### src/rtl/slink_pstate_ctrl.sv
// slink_pstate_ctrl
//   Idle-driven power-state scheduler for the S-Link core. Watches application
//   TX/RX activity in the link clock domain, requests the deepest allowed Px
//   state whose idle threshold has expired, holds the request while the core
//   sits in Px, and sequences the exit on a wake event.
//
//   Optional build macro: SLINK_PSTATE_STATS_EN adds saturating entry and
//   timeout statistics counters (cleared by link_reset only).
//
// Ports
//   link_clk, link_reset          clock, synchronous active-high reset
//   cfg_en, cfg_max_state         automatic entry enable, deepest allowed Px
//   p1/p2/p3_idle_thresh          idle cycles before Px (0 disables that Px)
//   tx_sop, rx_valid, app_wake    application activity / wake
//   in_px_state, in_reset_state   core status
//   p1_req, p2_req, p3_req        one-hot Px requests
//   tx_hold                       application must not issue tx_sop
//   pstate                        current/target Px, 0 when active
//   req_timeout                   one-cycle pulse when a request is aborted
//   p1/p2/p3_entries, timeout_count  statistics (SLINK_PSTATE_STATS_EN only)

module slink_pstate_ctrl #(
  parameter int IDLE_CNT_WIDTH = 16,
  parameter int REQ_TIMEOUT    = 1024,
  parameter int STAT_WIDTH     = 16
) (
  input  logic                      link_clk,
  input  logic                      link_reset,
  input  logic                      cfg_en,
  input  logic [1:0]                cfg_max_state,
  input  logic [IDLE_CNT_WIDTH-1:0] p1_idle_thresh,
  input  logic [IDLE_CNT_WIDTH-1:0] p2_idle_thresh,
  input  logic [IDLE_CNT_WIDTH-1:0] p3_idle_thresh,
  input  logic                      tx_sop,
  input  logic                      rx_valid,
  input  logic                      app_wake,
  input  logic                      in_px_state,
  input  logic                      in_reset_state,
  output logic                      p1_req,
  output logic                      p2_req,
  output logic                      p3_req,
  output logic                      tx_hold,
  output logic [1:0]                pstate,
  output logic                      req_timeout
`ifdef SLINK_PSTATE_STATS_EN
  ,
  output logic [STAT_WIDTH-1:0]     p1_entries,
  output logic [STAT_WIDTH-1:0]     p2_entries,
  output logic [STAT_WIDTH-1:0]     p3_entries,
  output logic [STAT_WIDTH-1:0]     timeout_count
`endif
);

  localparam int TMR_W = (REQ_TIMEOUT > 2) ? $clog2(REQ_TIMEOUT) : 1;
  localparam logic [TMR_W-1:0] TMR_LAST = TMR_W'(REQ_TIMEOUT - 1);

  if (REQ_TIMEOUT < 2 || STAT_WIDTH < 1) begin : g_param_check
    $error("slink_pstate_ctrl: REQ_TIMEOUT must be >= 2 and STAT_WIDTH >= 1");
  end

  typedef enum logic [1:0] {
    ST_ACTIVE = 2'd0,
    ST_REQ    = 2'd1,
    ST_IN_PX  = 2'd2,
    ST_EXIT   = 2'd3
  } state_t;

  state_t                    state;
  state_t                    state_nxt;
  logic [IDLE_CNT_WIDTH-1:0] idle_cnt;
  logic [1:0]                target;
  logic                      wake_pend;
  logic [TMR_W-1:0]          req_tmr;

  logic                      act;
  logic [1:0]                cand;
  logic                      tmr_expired;
  logic                      timeout_hit;
  logic                      leave_exit;

  function automatic logic [IDLE_CNT_WIDTH-1:0] sat_idle_inc(
    input logic [IDLE_CNT_WIDTH-1:0] v
  );
    return (v == '1) ? v : v + 1'b1;
  endfunction

  assign act         = tx_sop | rx_valid | app_wake;
  assign tmr_expired = (req_tmr == TMR_LAST);
  assign leave_exit  = (state == ST_EXIT) && (state_nxt == ST_ACTIVE);

  // Later assignments win, so the deepest expired state allowed by
  // cfg_max_state becomes the candidate.
  always_comb begin
    cand = 2'd0;
    if (cfg_max_state >= 2'd1 && p1_idle_thresh != '0 && idle_cnt >= p1_idle_thresh)
      cand = 2'd1;
    if (cfg_max_state >= 2'd2 && p2_idle_thresh != '0 && idle_cnt >= p2_idle_thresh)
      cand = 2'd2;
    if (cfg_max_state == 2'd3 && p3_idle_thresh != '0 && idle_cnt >= p3_idle_thresh)
      cand = 2'd3;
  end

  // ---- FSM: state register ----
  always_ff @(posedge link_clk) begin
    if (link_reset) state <= ST_ACTIVE;
    else            state <= state_nxt;
  end

  // ---- FSM: next-state logic ----
  // in_reset_state overrides everything; in REQ, cfg_en loss beats core entry,
  // and core entry beats a coincident timeout expiry.
  always_comb begin
    state_nxt   = state;
    timeout_hit = 1'b0;
    if (in_reset_state) begin
      state_nxt = ST_ACTIVE;
    end else begin
      unique case (state)
        ST_ACTIVE: begin
          if (cfg_en && cfg_max_state != 2'd0 && !act && cand != 2'd0)
            state_nxt = ST_REQ;
        end
        ST_REQ: begin
          if (!cfg_en) begin
            state_nxt = ST_EXIT;
          end else if (in_px_state) begin
            state_nxt = ST_IN_PX;
          end else if (tmr_expired) begin
            state_nxt   = ST_ACTIVE;
            timeout_hit = 1'b1;
          end
        end
        ST_IN_PX: begin
          // rx_valid alone does not wake the link from Px.
          if (app_wake || tx_sop || wake_pend || !cfg_en)
            state_nxt = ST_EXIT;
        end
        ST_EXIT: begin
          if (!in_px_state)
            state_nxt = ST_ACTIVE;
        end
        default: state_nxt = ST_ACTIVE;
      endcase
    end
  end

  // ---- Control registers: idle counter, target, wake, request timer ----
  always_ff @(posedge link_clk) begin
    if (link_reset || in_reset_state) begin
      idle_cnt    <= '0;
      target      <= 2'd0;
      wake_pend   <= 1'b0;
      req_tmr     <= '0;
      req_timeout <= 1'b0;
    end else begin
      if (act || !cfg_en || leave_exit || timeout_hit)
        idle_cnt <= '0;
      else if (state == ST_ACTIVE)
        idle_cnt <= sat_idle_inc(idle_cnt);

      if (state == ST_ACTIVE && state_nxt == ST_REQ)
        target <= cand;

      // Activity while the request is outstanding is remembered so the link
      // leaves Px right after entry instead of withdrawing mid-handshake.
      if (state_nxt == ST_ACTIVE)
        wake_pend <= 1'b0;
      else if (state == ST_REQ && act)
        wake_pend <= 1'b1;

      if (state != ST_REQ)
        req_tmr <= '0;
      else if (!tmr_expired)
        req_tmr <= req_tmr + 1'b1;

      req_timeout <= timeout_hit;
    end
  end

  // ---- FSM: output decode ----
  always_comb begin
    p1_req  = 1'b0;
    p2_req  = 1'b0;
    p3_req  = 1'b0;
    tx_hold = (state != ST_ACTIVE);
    pstate  = (state == ST_ACTIVE) ? 2'd0 : target;
    if (state == ST_REQ || state == ST_IN_PX) begin
      p1_req = (target == 2'd1);
      p2_req = (target == 2'd2);
      p3_req = (target == 2'd3);
    end
  end

`ifdef SLINK_PSTATE_STATS_EN
  logic px_entry;

  function automatic logic [STAT_WIDTH-1:0] sat_stat_inc(
    input logic [STAT_WIDTH-1:0] v
  );
    return (v == '1) ? v : v + 1'b1;
  endfunction

  assign px_entry = (state == ST_REQ) && (state_nxt == ST_IN_PX);

  // ---- Statistics: survive in_reset_state, cleared by link_reset only ----
  always_ff @(posedge link_clk) begin
    if (link_reset) begin
      p1_entries    <= '0;
      p2_entries    <= '0;
      p3_entries    <= '0;
      timeout_count <= '0;
    end else begin
      if (px_entry) begin
        case (target)
          2'd1:    p1_entries <= sat_stat_inc(p1_entries);
          2'd2:    p2_entries <= sat_stat_inc(p2_entries);
          2'd3:    p3_entries <= sat_stat_inc(p3_entries);
          default: ;
        endcase
      end
      if (timeout_hit)
        timeout_count <= sat_stat_inc(timeout_count);
    end
  end
`endif

endmodule

### config.mk
export PLATFORM = asap7
export DESIGN_NAME = slink_pstate_ctrl
export DESIGN_NICKNAME = d
export VERILOG_FILES = /design/src/rtl/slink_pstate_ctrl.sv
export SDC_FILE = /design/constraint.sdc
export NUM_CORES = 1
export LEC_CHECK = 0
export ABC_AREA = 1
export BUFFER_PORTS_ARGS = -buffer_cell BUFx4_ASAP7_75t_R
export CAP_MARGIN = 20
export CELL_PAD_IN_SITES_DETAIL_PLACEMENT = 1
export CELL_PAD_IN_SITES_GLOBAL_PLACEMENT = 1
export CORE_MARGIN = 1
export CORE_UTILIZATION = 45
export CORNER = BC
export CTS_CLUSTER_SIZE = 28
export DETAILED_ROUTE_END_ITERATION = 8
export GPL_TIMING_DRIVEN = 0
export PLACE_DENSITY_LB_ADDON = 0.1
export SYNTH_ARGS = -nofsm -noshare
export SYNTH_HDL_FRONTEND = slang
export SYNTH_SLANG_ARGS = --single-unit
### constraint.sdc
# times in ps, capacitances in fF
create_clock -name link_clk -period 260 [get_ports link_clk]
set_input_delay 26 -clock link_clk [delete_from_list [all_inputs] [get_ports link_clk]]
set_output_delay 26 -clock link_clk [all_outputs]
set_load 5 [all_outputs]
==> flow_metrics.env, run 1 <==
export IMPL_synth_top_flop_cell="DFFHQNx1"
export IMPL_tightestPinTransition_ps=44.0
export IMPL_clock_latency_ps=41
export IMPL_globalRouteTotalUtil_pct=8.69
export IMPL_rsz0062_at_grt="true"
export IMPL_routedLengthm2_um=433
export IMPL_syn_area_um2=49.6
export IMPL_max_slew_margin_pct=86.2
export IMPL_synth_top_cells_by_count="NOR2x1 (73), INVx1 (56), NAND2x1 (50), XOR2x2 (39), DFFHQNx1 (32)"
export IMPL_sw_frac_of_total_pct=25.2
export IMPL_internal_power_mw=0.367
export IMPL_fin_util_pct=56.7
export IMPL_dieWidth_um=12.5
export IMPL_synthMostInstantiatedCell="NOR2x1"
export IMPL_synthDominantAreaCellType="DFFHQNx1"
export IMPL_tritoncts_clock_tree="built"
export IMPL_placeableCoreArea_um2=107
export IMPL_final_fill_count=846
export IMPL_drt_first_pass_iters=2
export IMPL_overflow=0
export IMPL_via_count_of_the_first_global_routing_pass=3781
export IMPL_vdd_ir_drop_max_mv=5.19
export IMPL_postRouteWirelength_um=1060
export IMPL_routed_wl_m4_um=51
export IMPL_crit_path_max_fanout=10
export IMPL_nets=573
export IMPL_number_of_synthesized_register_bits=32
export IMPL_critical_path_endpoint_type="register"
export IMPL_final_period_minus_worst_setup_slack_ps=256
export IMPL_grt_start_max_net_pins=13
export IMPL_p_switching_mw=0.124
export IMPL_h_tree_depth=2
export IMPL_die_area_um2=156
export IMPL_syn2layout_area_growth_pct=22.8
export IMPL_tritoncts_num_buffers=5
export IMPL_die_h_um=12.5
export IMPL_critical_path_slowest_cell="OR5x1"
export IMPL_drc=0
export IMPL_pwr_share_clk_pct=43.0
export IMPL_grt_first_pass_wirelength_um=1730
export IMPL_period_share_pct=98.6
export IMPL_detail_route_wl_per_cell_um=1.78
export IMPL_fmax_mhz=3900
export IMPL_drv_max_cap_violation_count=0
export IMPL_finalHoldViolCount=0
export IMPL_initial_core_util_pct=46.2
export IMPL_synth_top_cell_area_share_pct=18.8
export IMPL_setup_worst_path_start_class="register"
export IMPL_clkSlewWorstSetupHoldPaths_ps=26
export IMPL_leading_cell_types_by_total_area_after_synthesis="DFFHQNx1 (19%), NOR2x1 (13%), XOR2x2 (13%)"
export IMPL_synth_cell_types=34
export IMPL_post_synth_inst_count=432
export IMPL_power_frac_comb_pct=19.4
export IMPL_n_antenna_cell=0
export IMPL_p_leak_nw=43.7
export IMPL_detail_route_iter0_violations=41
export IMPL_ant_nets=0
export IMPL_clock_sinks=32
export IMPL_cts_buffer_depth=2
export IMPL_worst_ep_required_time_ps=292
export IMPL_postSynthNetCount=490
export IMPL_avgSynthCellArea_um2=0.115
export IMPL_placed_area_um2=58.4
export IMPL_m3_length_um=535
export IMPL_seq_area_frac_synth_pct=18.8
export IMPL_layout_drive_gt1_share_pct=41.1
export IMPL_timing_critical_path_arrival_ps=288
export IMPL_floorplan_rows=38
export IMPL_port_buffers=64
export IMPL_status="finished, final reports clean"
export IMPL_clock_tree_root_cell="BUFx2"
export IMPL_fin_worst_skew_ps=4.53
export IMPL_final_area_um2=61.0
export IMPL_ys_warnings_count=1
export IMPL_dp_hpwl_um=879
export IMPL_worst_hold_path_type="input pin to register"
export IMPL_boundary_pin_count=65
export IMPL_power_density_cell_area_nw_per_um2=8040
export IMPL_worst_path_largest_cell_delay_ps=45
export IMPL_via_per_inst=6.29
export IMPL_gpl_final_weighted_congestion=0.544
export IMPL_seq_power_share_pct=37.6
export IMPL_route_vias_total=3724
export IMPL_worstPathCellList="BUFx4f, OR4x1, OR5x1, OAI21x1, INVx2, AND2x2, NAND2x2, XOR2x2, NOR2x2"
export IMPL_synth_async_reset_ratio_pct=0
export IMPL_setup_violations_final=0
export IMPL_criticalPathCategory="register to register"
export IMPL_report_final_slew_viol_count=0
==> registers in the layout (all words and copies together), names as in the netlist <==
signal and cells:
idle_cnt 16, req_tmr 10, state 2, target 2, req_timeout 1, wake_pend 1
==> placed cells by master, fill, tap and decap left out, types with 3 or more instances in the layout <==
master and instances:
NAND2x2 5, AO21x1 6, AOI21x1 21, OAI22x1 3
DFFHQNx2 3, BUFx6f 4, AND3x1 11, BUFx4 64
NAND2x1 48, AND2x2 14, MAJx2 12, NOR3x1 4
OAI21x1 25, OA21x2 15, INVx1 55, BUFx4f 5
XOR2x2 39, OR2x2 3, AOI22x1 3, NOR2x1 73
NAND3x1 4, OR4x1 14, BUFx2 8, INVx2 5
NOR2x2 12, BUFx3 16, DFFHQNx1 29
==> metal layers <==
metal	track usage [%]	up-vias	part of all wire (%)
M4	2.07	44	4.8
M7	0	-	0
M3	18.5	135	51
M1	-	1539	-
M5	1.79	0	3.3
M6	0	0	0
M2	19.5	2006	41
==> per-stage QoR <==
stage          power, mW  setup WS, ps  setup TNS (ps)  cells  hold slack (ps)
2_1_floorplan      0.237          10.1               0    432             22.4
3_3_place_gp       0.285         -17.9            -133    572             40.7
3_5_place_dp       0.286         -19.9            -175    572             41.7
4_1_cts            0.490         -1.35           -1.35    583             9.12
5_1_grt            0.501         -3.90           -27.4    592             8.50
6_report           0.490          3.63               0    592             10.6
==> power groups by stage <==
stage	sequential (mW)	combinational (mW)	clock, mW
after global routing	0.184	0.0992	0.217
after global placement	0.192	0.0931	0
after CTS	0.184	0.0949	0.211
after detailed placement	0.192	0.0943	0
final	0.184	0.0951	0.211
after floorplan	0.192	0.0454	0
==> cells by family (layout without fill, tap and decap cells) <==
family	Yosys count	count (layout)	synth area share, %
AO/OA/AOI/OAI	74	74	17.1
XOR/XNOR	42	42	13.6
adder cells (fa/ha/maj)	12	12	3.17
buffers and inverters	77	161	9.34
flip-flops	32	32	18.8
AND/OR/NAND/NOR	195	195	38.0
==> final timing paths <==
| check | end | startpoint | slack, ps | depth (start not counted) |
|---|---|---|---|---|
| worst max-delay path | idle_cnt[12]$_SDFFE_PP0P_ | idle_cnt[3]$_SDFFE_PP0P_ | 4 | 9 |
| worst min-delay path | state[1]$_SDFF_PP0_ | link_reset | 11 | 3 |
| worst max register to register | idle_cnt[12]$_SDFFE_PP0P_ | idle_cnt[3]$_SDFFE_PP0P_ | 4 | 9 |
| worst min register to register | req_tmr[6]$_SDFFE_PP0N_ | req_tmr[6]$_SDFFE_PP0N_ | 44 | 1 |
==> critical path: cells and delay by family (launching register included) <==
family | cells | cell delay (ps)
simple gates | 5 | 127
flops | 1 | 40
compound gates | 1 | 20
buf+inv | 2 | 31
xor+xnor | 1 | 25
==> timing repair <==
action / CTS / global route
endpoints found under the setup margin: 11 / 13
setup buffers: 2 / 8
cloned: 0 / 1
gates resized for setup: 2 / 7
hold buffers: 1 / 0
endpoints found under the hold margin: 2 / 0
pin swaps: 2 / 3
==> layout make-up <==
class,instances,area (um^2),area share [%]
buffer,17,1.92,3.16
clock buffer,7,1.24,2.03
clock inverter,1,0.102,0.167
inverter,60,2.70,4.42
multi-input combinational,323,35.8,58.7
sequential,32,9.37,15.4
tap,76,2.22,3.63
timing repair buffer,76,7.63,12.5
(Power assumes the default switching activity.)
==> run 2, diff against run 1 <==
Settings changed: CTS_BUF_LIST set to BUFx4_ASAP7_75t_R, SETUP_SLACK_MARGIN set to 15.0.
==> run 2 against run 1 <==
Effect of this change: cell area increased by 0.93%; highest routed layer unchanged; register-to-register slack improved by 9 ps; clock skew is 1.9 ps lower; via count fell by 0.78%; critical endpoint is now idle_cnt[6]$_SDFFE_PP0P_; worst hold slack worse by 2.0 ps; critical path depth increased by 4; die area did not move; sequential share of layout area down 0.17 points.
==> flow_metrics.env, run 2 (synthesis results as in run 1) <==
export IMPL_tritoncts_clock_tree="built"
export IMPL_final_period_minus_worst_setup_slack_ps=247
export IMPL_final_seq_area_um2=9.36
export IMPL_via_per_inst=6.12
export IMPL_port_buffers=64
export IMPL_final_fill_count=859
export IMPL_dp_hpwl_um=907
export IMPL_final_cell_mix="NOR2x1 (72), BUFx4 (69), INVx1 (55)"
export IMPL_nets=585
export IMPL_via_count_of_the_first_global_routing_pass=3924
export IMPL_clock_sinks=32
export IMPL_finalHoldViolCount=0
export IMPL_placement_setup_worst_slack_ps=-14.4
export IMPL_setup_violations_final=0
export IMPL_gpl_final_weighted_congestion=0.544
export IMPL_largest_register="idle_cnt"
export IMPL_fmax_mhz=4050
export IMPL_ant_nets=0
export IMPL_timing_hold_worst_start="link_reset"
export IMPL_cp_buffers_inverters=2
export IMPL_drc=0
export IMPL_route_vias_total=3695
export IMPL_h_tree_depth=2
export IMPL_grt_start_max_net_pins=13
export IMPL_drv_max_cap_violation_count=0
export IMPL_timing_critical_path_arrival_ps=282
export IMPL_report_final_slew_viol_count=0
export IMPL_drt_first_pass_iters=2
export IMPL_worst_ep_required_time_ps=295
export IMPL_die_area_um2=156
export IMPL_floorplan_rows=38
export IMPL_worst_hold_path_type="input pin to register"
export IMPL_worstPathCellList="BUFx6f, XOR2x2, NAND2x1, NOR2x1, NAND2x1, AOI21x1, OAI21x1, NAND3x1, AOI21x1, OAI21x1, OAI21x1, BUFx12, NOR2x2"
export IMPL_power_density_cell_area_nw_per_um2=6700
export IMPL_clock_tree_root_cell="BUFx4"
export IMPL_multiInputGateArea_um2=35.8
export IMPL_dieWidth_um=12.5
export IMPL_overflow=0
export IMPL_clock_latency_ps=42
export IMPL_final_area_um2=61.5
export IMPL_criticalPathCategory="register to register"
export IMPL_grt_first_pass_wirelength_um=1770
export IMPL_syn2layout_area_growth_pct=24.0
export IMPL_globalRouteTotalUtil_pct=8.92
export IMPL_p_leak_nw=45.1
export IMPL_placeableCoreArea_um2=107
export IMPL_startpoint="idle_cnt[11]$_SDFFE_PP0P_"
export IMPL_detail_route_wl_per_cell_um=1.78
export IMPL_fin_util_pct=57.3
export IMPL_mostFrequentLayoutCell="NOR2x1"
export IMPL_setup_worst_path_start_class="register"
export IMPL_layout_top_registers="idle_cnt x16, req_tmr x10"
export IMPL_clkSlewWorstSetupHoldPaths_ps=19
export IMPL_largest_register_ffs=16
export IMPL_critical_path_endpoint_type="register"
export IMPL_boundary_pin_count=65
export IMPL_rsz0062_at_grt="true"
export IMPL_cp_common_cell="OAI21x1"
export IMPL_final_setup_worst_slack_ps=13.0
export IMPL_placed_area_um2=58.4
export IMPL_n_antenna_cell=0
export IMPL_crit_path_max_fanout=5
export IMPL_fin_worst_skew_ps=2.64
export IMPL_tightestPinTransition_ps=42.0
export IMPL_max_slew_margin_pct=86.9
export IMPL_critical_path_slowest_cell="DFFHQNx2"
export IMPL_cts_buffer_depth=2
export IMPL_worst_path_largest_cell_delay_ps=48
export IMPL_initial_core_util_pct=46.2
export IMPL_layout_drive_gt1_share_pct=42.2
export IMPL_worst_path_dominant_cell_family="compound AO/OA/AOI/OAI gates"
export IMPL_setup_total_negative_slack_ps=0
export IMPL_die_h_um=12.5
export IMPL_vdd_ir_drop_max_mv=3.66
export IMPL_worstReg2RegStart="idle_cnt[11]$_SDFFE_PP0P_"
export IMPL_postRouteWirelength_um=1080
export IMPL_detail_route_iter0_violations=14
export IMPL_p_total_mw=0.412
export IMPL_period_share_pct=95.0
export IMPL_status="finished, final reports clean"
export IMPL_tritoncts_num_buffers=5
run 2: cell types whose count changed in the layout (fill, tap and decap cells not counted), sizes merged:
cell,change
BUF,+10
INV,+2
run 2: power breakdown:
group          switching, mW  internal [mW]
Clock                 0.0785         0.0541
Combinational         0.0442         0.0508
Sequential         0.0000141          0.185
run 2: path summary, 6_finish.rpt:
kind                              end  slack (ps)  cells past startpoint
max          idle_cnt[6]$_SDFFE_PP0P_          13                     13
min               state[1]$_SDFF_PP0_           9                      3
min reg2reg   req_tmr[6]$_SDFFE_PP0N_          42                      1
max reg2reg  idle_cnt[6]$_SDFFE_PP0P_          13                     13
run 2: final cells by class:
cell class              instances  area share (%)
clock buffers                   5           0.829
inverters                      60            4.38
well taps                      76            3.60
clock inverters                 3           0.450
multi-input cells             323            58.2
flip-flops and latches         32            15.2
plain buffers                  17            3.17
repair buffers                 88            14.2
run 2: per-layer routing:
| layer | global-route usage [%] | routed length [um] |
|---|---|---|
| M2 | 19.8 | 435 |
| M3 | 19.2 | 551 |
| M4 | 2.20 | 55 |
| M5 | 1.73 | 35 |
| M6 | 0 | 0 |
| M7 | 0 | 0 |
run 2: stage by stage:
step | hold WS, ps | cells
2_1_floorplan | 22.4 | 432
3_3_place_gp | 40.6 | 572
3_5_place_dp | 40.2 | 572
4_1_cts | 8.24 | 593
5_1_grt | 8.10 | 604
6_report | 8.56 | 604
run 2: what timing repair did:
action,CTS,global route
setup endpoints to repair,15,16
gates cloned,1,0
pin swaps,3,4
setup buffers,11,11
resized for setup,5,2
hold buffers,1,0
hold endpoints to repair,2,0
run 2: worst min-delay path, cell delays in order:
cell and delay, ps:
BUFx2 10, BUFx4 18, NOR2x1 8
